[src/rtl/phy_tx_serializer_pkg.sv]
// -----------------------------------------------------------------------------
// phy_tx_serializer_pkg
// Shared PHY definitions used by the transmit serializer and the receive side:
//   COMMA_DEFAULT          - idle / sync word sent during preamble and idle slots
//   PREAMBLE_WORDS_DEFAULT - number of comma words sent after reset
//   NUM_LANES              - number of parallel serial lanes
//   tx_state_t             - serializer FSM state encoding
// -----------------------------------------------------------------------------
package phy_tx_serializer_pkg;

  localparam logic [7:0] COMMA_DEFAULT          = 8'hBC;
  localparam int         PREAMBLE_WORDS_DEFAULT = 4;
  localparam int         NUM_LANES              = 2;

  typedef enum logic {
    ST_PREAMBLE = 1'b0,
    ST_ACTIVE   = 1'b1
  } tx_state_t;

endpackage

[src/rtl/phy_tx_lane.sv]
// -----------------------------------------------------------------------------
// phy_tx_lane
// One serial lane: 8-bit shift register plus the word-boundary load mux.
// Ports:
//   clk      - bit-rate clock
//   rst      - asynchronous active-high reset (register returns to COMMA)
//   advance  - 1 = shift/load this cycle, 0 = hold
//   boundary - current bit is the last of the word; load instead of shift
//   take     - at a boundary, load data (1) or COMMA (0)
//   data     - parallel byte to load
//   out      - serial bit, MSB first
// -----------------------------------------------------------------------------
module phy_tx_lane
  import phy_tx_serializer_pkg::*;
#(
  parameter logic [7:0] COMMA = COMMA_DEFAULT
) (
  input  logic       clk,
  input  logic       rst,
  input  logic       advance,
  input  logic       boundary,
  input  logic       take,
  input  logic [7:0] data,
  output logic       out
);

  logic [7:0] sr_reg;
  logic [7:0] sr_next;

  always_comb begin
    sr_next = sr_reg;
    if (advance) begin
      if (boundary) begin
        sr_next = take ? data : COMMA;
      end else begin
        sr_next = {sr_reg[6:0], 1'b0};
      end
    end
  end

  always_ff @(posedge clk or posedge rst) begin
    if (rst) begin
      sr_reg <= COMMA;
    end else begin
      sr_reg <= sr_next;
    end
  end

  assign out = sr_reg[7];

endmodule

[src/rtl/phy_tx_serializer.sv]
// -----------------------------------------------------------------------------
// phy_tx_serializer
// Two-lane byte-to-bit serializer. After reset it sends PREAMBLE_WORDS comma
// words on both lanes, then accepts one byte per lane per word slot. Lanes
// share one bit counter so their words stay aligned.
// Ports:
//   clk_8f     - bit-rate clock
//   reset      - asynchronous active-high reset
//   enable     - 1 = advance serialization, 0 = freeze all state
//   data_in_0/valid_in_0, data_in_1/valid_in_1 - per-lane parallel input
//   ready      - byte-load strobe, common to both lanes
//   out_0/out_1 - serial bits, MSB first
//   tx_active  - high once the preamble has been sent
// -----------------------------------------------------------------------------
module phy_tx_serializer
  import phy_tx_serializer_pkg::*;
#(
  parameter logic [7:0] COMMA          = COMMA_DEFAULT,
  parameter int         PREAMBLE_WORDS = PREAMBLE_WORDS_DEFAULT
) (
  input  logic       clk_8f,
  input  logic       reset,
  input  logic       enable,
  input  logic [7:0] data_in_0,
  input  logic       valid_in_0,
  input  logic [7:0] data_in_1,
  input  logic       valid_in_1,
  output logic       ready,
  output logic       out_0,
  output logic       out_1,
  output logic       tx_active
);

  // pre_cnt value during the last preamble word; that word's boundary is the
  // first load slot.
  localparam logic [1:0] PRE_LAST = 2'(PREAMBLE_WORDS - 1);

  tx_state_t  state_reg, state_next;
  logic [2:0] bit_cnt_reg, bit_cnt_next;
  logic [1:0] pre_cnt_reg, pre_cnt_next;
  logic       boundary;
  logic       ready_int;

  logic [7:0]           lane_data  [NUM_LANES];
  logic [NUM_LANES-1:0] lane_valid;
  logic [NUM_LANES-1:0] lane_out;

  assign boundary = (bit_cnt_reg == 3'd7);

  always_ff @(posedge clk_8f or posedge reset) begin
    if (reset) begin
      state_reg   <= ST_PREAMBLE;
      bit_cnt_reg <= 3'd0;
      pre_cnt_reg <= 2'd0;
    end else begin
      state_reg   <= state_next;
      bit_cnt_reg <= bit_cnt_next;
      pre_cnt_reg <= pre_cnt_next;
    end
  end

  always_comb begin
    state_next   = state_reg;
    bit_cnt_next = bit_cnt_reg;
    pre_cnt_next = pre_cnt_reg;
    ready_int    = 1'b0;
    if (enable) begin
      // 3-bit counter wraps 7 -> 0 naturally at the word boundary.
      bit_cnt_next = bit_cnt_reg + 3'd1;
      if (boundary) begin
        unique case (state_reg)
          ST_PREAMBLE: begin
            if (pre_cnt_reg == PRE_LAST) begin
              ready_int  = 1'b1;
              state_next = ST_ACTIVE;
            end else begin
              pre_cnt_next = pre_cnt_reg + 2'd1;
            end
          end
          ST_ACTIVE: begin
            ready_int = 1'b1;
          end
          default: begin
            state_next = ST_PREAMBLE;
          end
        endcase
      end
    end
  end

  assign lane_data[0]  = data_in_0;
  assign lane_data[1]  = data_in_1;
  assign lane_valid[0] = valid_in_0;
  assign lane_valid[1] = valid_in_1;

  generate
    for (genvar gi = 0; gi < NUM_LANES; gi++) begin : g_lane
      phy_tx_lane #(
        .COMMA(COMMA)
      ) u_lane (
        .clk      (clk_8f),
        .rst      (reset),
        .advance  (enable),
        .boundary (boundary),
        .take     (ready_int & lane_valid[gi]),
        .data     (lane_data[gi]),
        .out      (lane_out[gi])
      );
    end
  endgenerate

  assign out_0     = lane_out[0];
  assign out_1     = lane_out[1];
  assign ready     = ready_int;
  assign tx_active = (state_reg == ST_ACTIVE);

endmodule
[config.mk]
export PLATFORM = ihp-sg13g2
export DESIGN_NAME = phy_tx_serializer
export DESIGN_NICKNAME = d
export VERILOG_FILES = /design/src/rtl/phy_tx_serializer_pkg.sv /design/src/rtl/phy_tx_lane.sv /design/src/rtl/phy_tx_serializer.sv
export SDC_FILE = /design/constraint.sdc
export NUM_CORES = 1
export LEC_CHECK = 0
export ABC_AREA = 1
export BUFFER_PORTS_ARGS = -buffer_cell sg13g2_buf_4
export CORE_AREA = 18 18 103 106
export CTS_CLUSTER_DIAMETER = 60
export CTS_CLUSTER_SIZE = 5
export DETAILED_ROUTE_END_ITERATION = 8
export DIE_AREA = 0 0 121 124
export GPL_ROUTABILITY_DRIVEN = 0
export GPL_TIMING_DRIVEN = 1
export SYNTH_ARGS = -nofsm -noshare
export SYNTH_HDL_FRONTEND = slang
export SYNTH_HIERARCHICAL = 1
export SYNTH_SLANG_ARGS = --single-unit
[constraint.sdc]
create_clock -name clk_8f -period 2.1 [get_ports clk_8f]
set_input_delay 0.21 -clock clk_8f [delete_from_list [all_inputs] [get_ports clk_8f]]
set_output_delay 0.21 -clock clk_8f [all_outputs]
set_load 0.02 [all_outputs]
# After elaboration in Yosys (flattened, before gate mapping)
# Index checks and enable logic that the tools add are counted.
# totals
in_bits	21
ff_bits	22
out_inout_bits	4
# op_classes
n_bitwise	4
addsub	2
eq_ne	2
mux	9
n_reduce_logical	2
# ops
op	n
8-bit 2-to-1 mux	4
1-bit 2-to-1 mux	4
4-bit AND reduction	1
3-bit by 1-bit adder with 3-bit output, second input constant	1
3-bit == test, second input constant	1
2-bit by 1-bit adder with 2-bit output, second input constant	1
1-bit AND	2
2-bit == test, second input constant	1
1-bit inverter	2
1-bit case mux with 2 select lines	1
2-bit AND reduction	1

# Logic depth before layout (Yosys ltp)
# Gate-level depths: netlist of run 1.
# depth
word_depth	8
ltp_mapped	8

# Modules after synthesis
# The synthesis of run 1 kept the hierarchy.
# by_module_without_submodules
module	n_inst	cells_each	area_each_um2
phy_tx_lane	2	58	798.3
phy_tx_serializer	1	30	511.7

# Worst setup path before layout of run 1
# Ideal clock, no wire load.
# synth_path
path_kind	in2reg
startpoint	input port enable
endpoint	register g_lane[0].u_lane.sr_reg[1]
t_arrival_ps	881
setup_time_ps	120
stages	8
path_buffers	0
setup_slack_ps	1100
path_cell_list	nand2_2 -> nor3_2 -> nand2b_2 -> nor2b_1 -> nand2_2 -> nor2b_1 -> nor2_1 -> nor2b_1
# synth_via
elab_chain_cells	4
# synth_lines
item	line_no	rtl
start, declared	phy_tx_serializer.sv:23	input logic enable,
1-bit 2-to-1 mux	phy_tx_serializer.sv:67	if (enable) begin
1-bit AND	phy_tx_serializer.sv:105	.take (ready_int & lane_valid[gi]),
8-bit 2-to-1 mux	phy_tx_lane.sv:34	sr_next = take ? data : COMMA;
8-bit 2-to-1 mux	phy_tx_lane.sv:33	if (boundary) begin
end signal, assigned	phy_tx_lane.sv:45	sr_reg <= sr_next;
end, declared	phy_tx_lane.sv:27	logic [7:0] sr_reg;
# Parallel ways exist; a longest one is shown, timed or not.
# A chain may end at the register's enable or synchronous reset.

# Final worst setup path of run 1
# layout_path
startpoint	register bit_cnt_reg[0]
endpoint	register g_lane[0].u_lane.sr_reg[1]
# layout_via
elab_chain_cells	6
# layout_lines
item	line_no	rtl
start, declared	phy_tx_serializer.sv:39	logic [2:0] bit_cnt_reg, bit_cnt_next;
start signal, assigned	phy_tx_serializer.sv:57	bit_cnt_reg <= bit_cnt_next;
3-bit == test (*)	phy_tx_serializer.sv:48	assign boundary = (bit_cnt_reg == 3'd7);
1-bit 2-to-1 mux	phy_tx_serializer.sv:70	if (boundary) begin
1-bit 2-to-1 mux	phy_tx_serializer.sv:67	
1-bit AND	phy_tx_serializer.sv:105	
8-bit 2-to-1 mux	phy_tx_lane.sv:34	
8-bit 2-to-1 mux (*)	phy_tx_lane.sv:33	
# Every way passes the cells marked *; elsewhere a longest branch is shown, timed or not.

==> flow_summary.yaml, run 1 <==
sta:
  fin_hold_ws_ns: 0.179
  timing.fmax_mhz: 830
  worst_slew_pin_slew_ns: 0.233
  slew_viol_final: 0
  finalCriticalPeriod_ns: 1.20
  worst_slack_ns: 0.895
  setup_violations: 0
  period_share_pct: 57.4
  drv_fanout: 0
  max_slew_margin_pct: 90.7
  rsz0062_at_grt: "no"
  finalHoldViolCount: 0
  timing.setup.tns_ns: 0
  finClkSkew_ns: 0.00247
routing:
  wl_um: 3480
  first_pass_iters: 4
  drcViolationCount: 0
  vias: 909
  initialDrtViolationCount: 50
  vias_per_cell: 5.08
  antenna_left: 0
  drt-wirelength-per-cell_um: 19.5
global_route:
  grt.overflow.total: 0
  grt_pass1_vias: 983
  metal3_usage_pct: 5.54
  grt-busiest-layer: "Metal2"
  antenna_found_initial: 0
  grt_start_max_net_pins: 9
  metal2_usage_pct: 8.52
  use_metal4_pct: 0
  grt_usage_pct: 3.45
  grt_pass1_wl_um: 5520
place:
  preCtsSetupSlack_ns: 0.804
  io_buffers: 24
  hpwl_um: 2760
yosys:
  yosysTopAreaCellShare_pct: 51.1
  ys_warn_count: 5
  netlist_area_um2: 2110
  ys_seq_area_share_pct: 51.1
  syn_inst: 146
  synth_top_cell_by_area: "dfrbpq_1"
  avgSynthCellArea_um2: 14.4
  syn_nets: 167
  ys_ff_latch: 22
  ys_top_cells_by_area: "dfrbpq_1, nor2_1, nand2_1, nor2b_1, inv_1"
  ys_types: 17
power:
  switching_share_pct: 22.3
  p_per_area_nw_per_um2: 483
  vdd_ir_drop_max_mv: 2.21
  p_int_mw: 0.946
  switchingPower_mw: 0.272
  p_clk_share_pct: 14.9
  p_leak_nw: 310
  comb_power_share_pct: 22.4
  pwr-share-seq_pct: 62.7
cells_and_area:
  syn_to_final_growth_pct: 19.6
  drive_gt1_share_pct: 20.1
  layout.nets: 200
  largest_reg_flops: 16
  n_antenna_cell: 0
setup_path:
  crit_fanout: 5
  crit_top_cell: "nor2b_1"
  cp.required_ns: 2.17
  cp_cell_sequence: "nand2_2 -> nor3_2 -> nand2b_2 -> nor2b_1 -> nand2_2 -> nor2b_1 -> nor2_1 -> nor2b_1"
  cpPeakStageDelay_ns: 0.22
  startpoint_type: "flop"
  slowest_stage: "dfrbpq_1"
  endpoint_kind: "flop"
  arrival_ns: 1.28
  worst-setup-path-type: "flop to flop"
die:
  coreArea_um2: 7340
  die_w_um: 121
  io_pins: 25
  num_tap_cells: 0
  die_y_um: 124
  dieArea_um2: 15000
  rows: 23
  start_util_pct: 28.7
min_path:
  hold_path_class: "input port to flop"
clocking:
  insertion_delay_ns: 0.19
  path_clk_slew_ns: 0.04
  cts_sinks: 22
  cts_tree: "done"
  ctsHoldBuffers: 0
  cts.repair.resized: 0
  cts_setup_buffers: 0
  cts_buffers: 5
  clk_path_buf_depth: 2
  clock-root-buffer: "buf_4"
  cts_htree_levels: 2
flow_run:
  cap_violations: 0
status:
  outcome: "complete, no violations"
==> stage by stage <==
| step | cells | total power [mW] | area, um^2 | util [%] |
|---|---|---|---|---|
| 5_1_grt | 179 | 1.29 | 2520 | 34.3 |
| 4_1_cts | 179 | 1.23 | 2520 | 34.3 |
| 6_report | 179 | 1.22 | 2520 | 34.3 |
| 2_1_floorplan | 146 | 0.955 | 2110 | - |
| 3_3_place_gp | 172 | 1.05 | 2440 | 33.2 |
| 3_5_place_dp | 172 | 1.05 | 2440 | 33.2 |
==> critical path: cells and delay by family (launching register included) <==
family | cells | cell delay, ns
flip-flops | 1 | 0.22
AND/OR/NAND/NOR | 8 | 0.86
==> cells by family (layout without fill, tap and decap cells) <==
| logic type | count (synthesis) | count (layout) | synth area share (%) |
|---|---|---|---|
| simple gates | 92 | 92 | 35.8 |
| flops | 22 | 22 | 51.1 |
| buf+inv | 20 | 53 | 7.40 |
| compound gates | 10 | 10 | 4.30 |
| xor+xnor | 2 | 2 | 1.38 |
==> power by group through the flow <==
| stage | combinational [mW] | sequential (mW) | clock (mW) |
|---|---|---|---|
| CTS | 0.277 | 0.767 | 0.188 |
| finish | 0.273 | 0.763 | 0.182 |
| floorplan | 0.197 | 0.758 | 0 |
| global placement | 0.272 | 0.775 | 0 |
| detailed placement | 0.276 | 0.773 | 0 |
| global route | 0.313 | 0.777 | 0.203 |
==> area by class of cell <==
cell class,count,area (um^2)
Sequential cell,22,1080
Clock buffer,5,72.6
Multi-Input combinational cell,104,875
Clock inverter,2,10.9
Timing Repair Buffer,28,377
Fill cell,498,4820
Inverter,18,109
==> cells in the final DEF (no fill, tap or decap), drive strengths merged, types with 3 or more instances in the layout <==
master / instances
buf: 33
nor2: 32
nand2: 27
dfrbpq: 22
inv: 20
nor2b: 13
nand2b: 10
nand3: 8
a21oi: 7
o21ai: 3
==> Yosys cell counts <==
cell type,number
o21ai_1,3
dfrbpq_1,22
nor2_1,32
nor3_2,1
xnor2_1,1
nand3_1,8
nand2_1,24
inv_1,16
nand2b_2,1
inv_4,2
a21oi_1,7
xor2_1,1
and3_1,1
nand2_2,3
nand2b_1,9
nor2b_1,13
buf_8,2
==> routing by layer <==
layer | share of wire, % | routed length, um
Metal5 | 0 | 0
Metal4 | 0.29 | 10
Metal3 | 44 | 1520
Metal2 | 56 | 1960
==> worst paths after layout <==
| check | cells past startpoint | end | startpoint | slack, ns |
|---|---|---|---|---|
| max in group asynchronous | 2 | g_lane[0].u_lane/sr_reg[3] | reset | 1.65 |
| min reg2reg | 1 | pre_cnt_reg[1] | pre_cnt_reg[1] | 0.29 |
| min in group asynchronous | 2 | tx_active | reset | 0.35 |
| max reg2reg | 8 | g_lane[0].u_lane/sr_reg[1] | bit_cnt_reg[0] | 0.90 |
| max | 8 | g_lane[0].u_lane/sr_reg[1] | bit_cnt_reg[0] | 0.90 |
| min | 2 | bit_cnt_reg[0] | enable | 0.18 |
Note: power is estimated with default switching activity, not from simulation.
==> run 2: changes to the inputs <==
Clock period 2.1 ns to 1.25 ns, I/O delays scaled along.
==> flow_summary.yaml, run 2 (same netlist as run 1, synthesis figures left out) <==
setup_path:
  startpoint_type: "flop"
  endpoint_kind: "flop"
  crit_fanout: 4
  slowest_stage: "dfrbpq_1"
  arrival_ns: 1.10
  worst-setup-path-type: "flop to flop"
  cpPeakStageDelay_ns: 0.22
  cp_cell_sequence: "nand2_2 -> nor3_2 -> nand2b_2 -> nor2b_1 -> buf_1 -> nand3_1 -> a21oi_1"
  cp.required_ns: 1.32
clocking:
  cts_buffers: 5
  cts_setup_buffers: 0
  ctsHoldBuffers: 0
  cts_tree: "done"
  insertion_delay_ns: 0.19
  cts_htree_levels: 2
  cts.repair.resized: 0
  clock-root-buffer: "buf_4"
  clk_path_buf_depth: 2
  path_clk_slew_ns: 0.04
  cts_sinks: 22
global_route:
  antenna_found_initial: 0
  grt_start_max_net_pins: 9
  grt_pass1_vias: 995
  grt_usage_pct: 3.73
  grt_pass1_wl_um: 5990
  grt.overflow.total: 0
power:
  p_leak_nw: 310
  vdd_ir_drop_max_mv: 4.11
  p_per_area_nw_per_um2: 808
place:
  hpwl_um: 2820
  dp.cells: 175
  io_buffers: 24
  preCtsSetupSlack_ns: 0.242
  placed_area_um2: 2460
cells_and_area:
  drive_gt1_share_pct: 19.8
  layout.nets: 203
  multiInputGateArea_um2: 875
  largest_reg_flops: 16
  final_cells: 182
  nFillCells: 492
  n_antenna_cell: 0
  regArea_um2: 1080
  fin_area_um2: 2540
  syn_to_final_growth_pct: 20.7
  final_common_cell: "nor2_1"
  layout_common_cells: "nor2_1, buf_4, nand2_1"
routing:
  initialDrtViolationCount: 66
  vias_per_cell: 4.97
  first_pass_iters: 4
  wl_um: 3550
  drcViolationCount: 0
  drt-wirelength-per-cell_um: 19.5
  vias: 905
  antenna_left: 0
sta:
  finalCriticalPeriod_ns: 1.03
  worst_slack_ns: 0.215
  timing.setup.tns_ns: 0
  finalHoldViolCount: 0
  setup_violations: 0
  finClkSkew_ns: 0.00279
  drv_fanout: 0
  rsz0062_at_grt: "no"
  timing.fmax_mhz: 966
  slew_viol_final: 0
  max_slew_margin_pct: 90.4
  worst_slew_pin_slew_ns: 0.240
  period_share_pct: 82.8
min_path:
  hold_path_class: "input port to flop"
die:
  die_y_um: 124
  io_pins: 25
  rows: 23
  coreArea_um2: 7340
  dieArea_um2: 15000
  die_w_um: 121
  num_tap_cells: 0
  start_util_pct: 28.7
flow_run:
  cap_violations: 0
status:
  outcome: "complete, no violations"
## run 2: cell types whose count changed in the layout (fill, tap and decap cells not counted), sizes merged
| cell | change |
|---|---|
| buf | +3 |
## run 2: report_power, final
group          switching [mW]  internal [mW]
Sequential             0.0727           1.21
Combinational           0.236          0.228
Clock                   0.154          0.152
## run 2: area by class of cell
class	instances	area share [%]
Timing Repair Buffer	31	15.7
Clock inverter	2	0.428
Inverter	18	4.28
Multi-Input combinational cell	104	34.4
Sequential cell	22	42.4
Clock buffer	5	2.85
## run 2: path summary, 6_finish.rpt
check	slack [ns]	end	depth (start not counted)	start
min in group asynchronous	0.27	pre_cnt_reg[0]	2	reset
setup reg to reg	0.22	g_lane[1].u_lane/sr_reg[6]	7	bit_cnt_reg[0]
setup / recovery	0.22	g_lane[1].u_lane/sr_reg[6]	7	bit_cnt_reg[0]
hold / removal	0.09	bit_cnt_reg[0]	2	enable
hold reg to reg	0.29	pre_cnt_reg[1]	1	pre_cnt_reg[1]
max in group asynchronous	0.89	g_lane[1].u_lane/sr_reg[1]	2	reset
## run 2: worst max-delay path, delay by kind of cell (launching register included)
| family | cells | cell delay (ns) |
|---|---|---|
| buffers and inverters | 1 | 0.13 |
| AOI/OAI and AO/OA | 1 | 0.09 |
| DFF | 1 | 0.22 |
| and+or+nand+nor | 5 | 0.47 |
## run 2: per-stage QoR
stage               total power [mW]  hold WS, ns  utilization [%]
finish                          2.06       0.0893             34.6
global route                    2.19       0.0773             34.6
CTS                             2.08       0.0804             34.6
detailed placement              1.77        0.284             33.5
global placement                1.76        0.280             33.5
floorplan                       1.60        0.198                -
## run 2: layer usage
metal	vias to the layer above	GRT usage (%)	share of wire, %	wire [um]
Metal5	-	0	0	0
Metal1	536	-	-	-
Metal2	365	9.01	53	1890
Metal4	0	0	1.3	47
Metal3	4	6.18	46	1620
==> run 3: changes to the inputs <==
Clock period 1.25 ns to 0.87 ns, I/O delays scaled along.
==> flow_summary.yaml, run 3 (same netlist as run 1, synthesis figures left out) <==
cells_and_area:
  n_antenna_cell: 0
  fin_util_pct: 37.7
  drive_gt1_share_pct: 27.9
  layout.nets: 221
  final_cells: 201
  fin_area_um2: 2770
  nFillCells: 495
  layout_common_cells: "buf_4, nor2_1, nand2_1"
  largest_reg_flops: 16
  syn_to_final_growth_pct: 31.5
status:
  violations: "negative setup slack"
  outcome: "finished with violations"
routing:
  wl_um: 3880
  metal3_length_um: 1540
  vias: 1005
  dr.max_layer_used: "Metal4"
  drt-wirelength-per-cell_um: 19.3
  initialDrtViolationCount: 47
  drcViolationCount: 0
  antenna_left: 0
  wl_metal2_um: 2330
  vias_per_cell: 5.00
  first_pass_iters: 3
  dr_wl_metal4_um: 4
die:
  num_tap_cells: 0
  coreArea_um2: 7340
  dieArea_um2: 15000
  die_w_um: 121
  io_pins: 25
  rows: 23
  die_y_um: 124
  start_util_pct: 28.7
place:
  dp.cells: 190
  hpwl_um: 2900
  io_buffers: 24
  placed_area_um2: 2600
setup_path:
  startpoint: "bit_cnt_reg[2]"
  crit_path_end: "g_lane[0].u_lane/sr_reg[3]"
  cpPeakStageDelay_ns: 0.20
  rr_endpoint: "g_lane[0].u_lane/sr_reg[3]"
  crit_cells: 8
  r2r-start: "bit_cnt_reg[2]"
  reg2reg_slack_ns: -0.1
  arrival_ns: 1.04
  cp.buffers_inverters: 1
  endpoint_kind: "flop"
  reg2regPathDepth: 8
  startpoint_type: "flop"
  cp.required_ns: 0.94
  crit_top_cell: "nor2_1"
  slowest_stage: "dfrbpq_2"
  cp_top_family: "simple AND/OR/NAND/NOR gates"
  worst-setup-path-type: "flop to flop"
  crit_fanout: 5
  cp_cell_sequence: "inv_2 -> nor3_2 -> nand2b_2 -> nor2b_2 -> nand2_2 -> nor2_1 -> nor2_1 -> nor2b_1"
sta:
  slew_viol_final: 0
  finalHoldViolCount: 0
  period_share_pct: 111
  drv_fanout: 0
  finalCriticalPeriod_ns: 0.966
  finClkSkew_ns: 0.00280
  rsz0062_at_grt: "yes"
  worst_slew_pin_slew_ns: 0.236
  max_slew_margin_pct: 90.6
  timing.fmax_mhz: 1040
  worst_slack_ns: -0.0959
  setup_violations: 17
clocking:
  insertion_delay_ns: 0.19
  cts_sinks: 22
  cts_buffers: 5
  path_clk_slew_ns: 0.04
  ctsHoldBuffers: 0
  clk_path_buf_depth: 2
  cts_htree_levels: 2
  clock-root-buffer: "buf_4"
  cts_tree: "done"
min_path:
  hold_path_class: "input port to flop"
flow_run:
  cap_violations: 0
global_route:
  grt.overflow.total: 0
  grt_start_max_net_pins: 9
  grt_pass1_wl_um: 6080
  grt_pass1_vias: 1082
  grt_usage_pct: 3.69
  antenna_found_initial: 0
power:
  switchingPower_mw: 0.741
  pwr-share-seq_pct: 57.4
  p_leak_nw: 297
  vdd_ir_drop_max_mv: 6.99
  p_clk_share_pct: 14.3
  switching_share_pct: 23.1
  p_per_area_nw_per_um2: 1160
  comb_power_share_pct: 28.3
  p_int_mw: 2.47
## run 3: cell types whose count changed in the layout (fill, tap and decap cells not counted), moves of 3 or more
| cell | delta |
|---|---|
| buf_8 | +3 |
| inv_1 | -4 |
| nor2_2 | +3 |
| inv_2 | +4 |
| nor2_1 | -3 |
| buf_1 | +12 |
| buf_2 | +4 |
## run 3: how the worst min path moves through the flow
stage                 start                    endpoint  slack [ns]  depth (start not counted)
3_5_place_dp   data_in_1[6]  g_lane[1].u_lane/sr_reg[6]        0.27                          3
5_1_grt        data_in_0[6]  g_lane[0].u_lane/sr_reg[6]        0.08                          3
4_1_cts        data_in_0[6]  g_lane[0].u_lane/sr_reg[6]        0.08                          3
2_1_floorplan        enable              bit_cnt_reg[0]        0.16                          1
3_3_place_gp   data_in_0[6]  g_lane[0].u_lane/sr_reg[6]        0.28                          3
6_report       data_in_0[6]  g_lane[0].u_lane/sr_reg[6]        0.08                          3
## run 3: power by group through the flow
stage / Combinational [mW] / Clock (mW) / Sequential (mW)
floorplan: 0.480 / 0 / 1.83
global placement: 0.803 / 0 / 1.85
detailed placement: 0.808 / 0 / 1.85
CTS: 0.845 / 0.479 / 1.84
global route: 1.01 / 0.529 / 1.86
finish: 0.910 / 0.460 / 1.84
## run 3: worst register-to-register path, stage by stage, from the launching register on
cell and delay, ns:
dfrbpq_2 0.20, inv_2 0.04, nor3_2 0.13, nand2b_2 0.10, nor2b_2 0.09, nand2_2 0.12, nor2_1 0.08, nor2_1 0.05
nor2b_1 0.04
## run 3: through the flow
stage / setup TNS, ns / setup slack [ns] / power [mW] / hold slack (ns)
4_1_cts: -0.972 / -0.0853 / 3.17 / 0.0759
2_1_floorplan: -0.518 / -0.0628 / 2.31 / 0.160
5_1_grt: -2.43 / -0.191 / 3.40 / 0.0790
3_3_place_gp: -0.153 / -0.0415 / 2.65 / 0.282
3_5_place_dp: -0.562 / -0.0648 / 2.66 / 0.273
6_report: -1.02 / -0.0959 / 3.21 / 0.0776
## run 3: layer usage
metal   GRT usage, %  vias up
Metal1             -      571
Metal2          9.56      432
Metal3          5.59        2
Metal4             0        0
Metal5             0        -
## run 3: area by class of cell
type	instances	area [um^2]	area share, %
clock buffers	6	79.8	2.88
clock inverters	2	10.9	0.393
inverters	18	116	4.19
multi-input cells	104	898	32.4
flip-flops and latches	22	1080	39.0
repair buffers	49	586	21.1
## run 3: repair_timing
item,CTS,global route
resized for setup,6,9
setup buffers,1,2
pin swaps,15,8
setup endpoints to repair,17,17
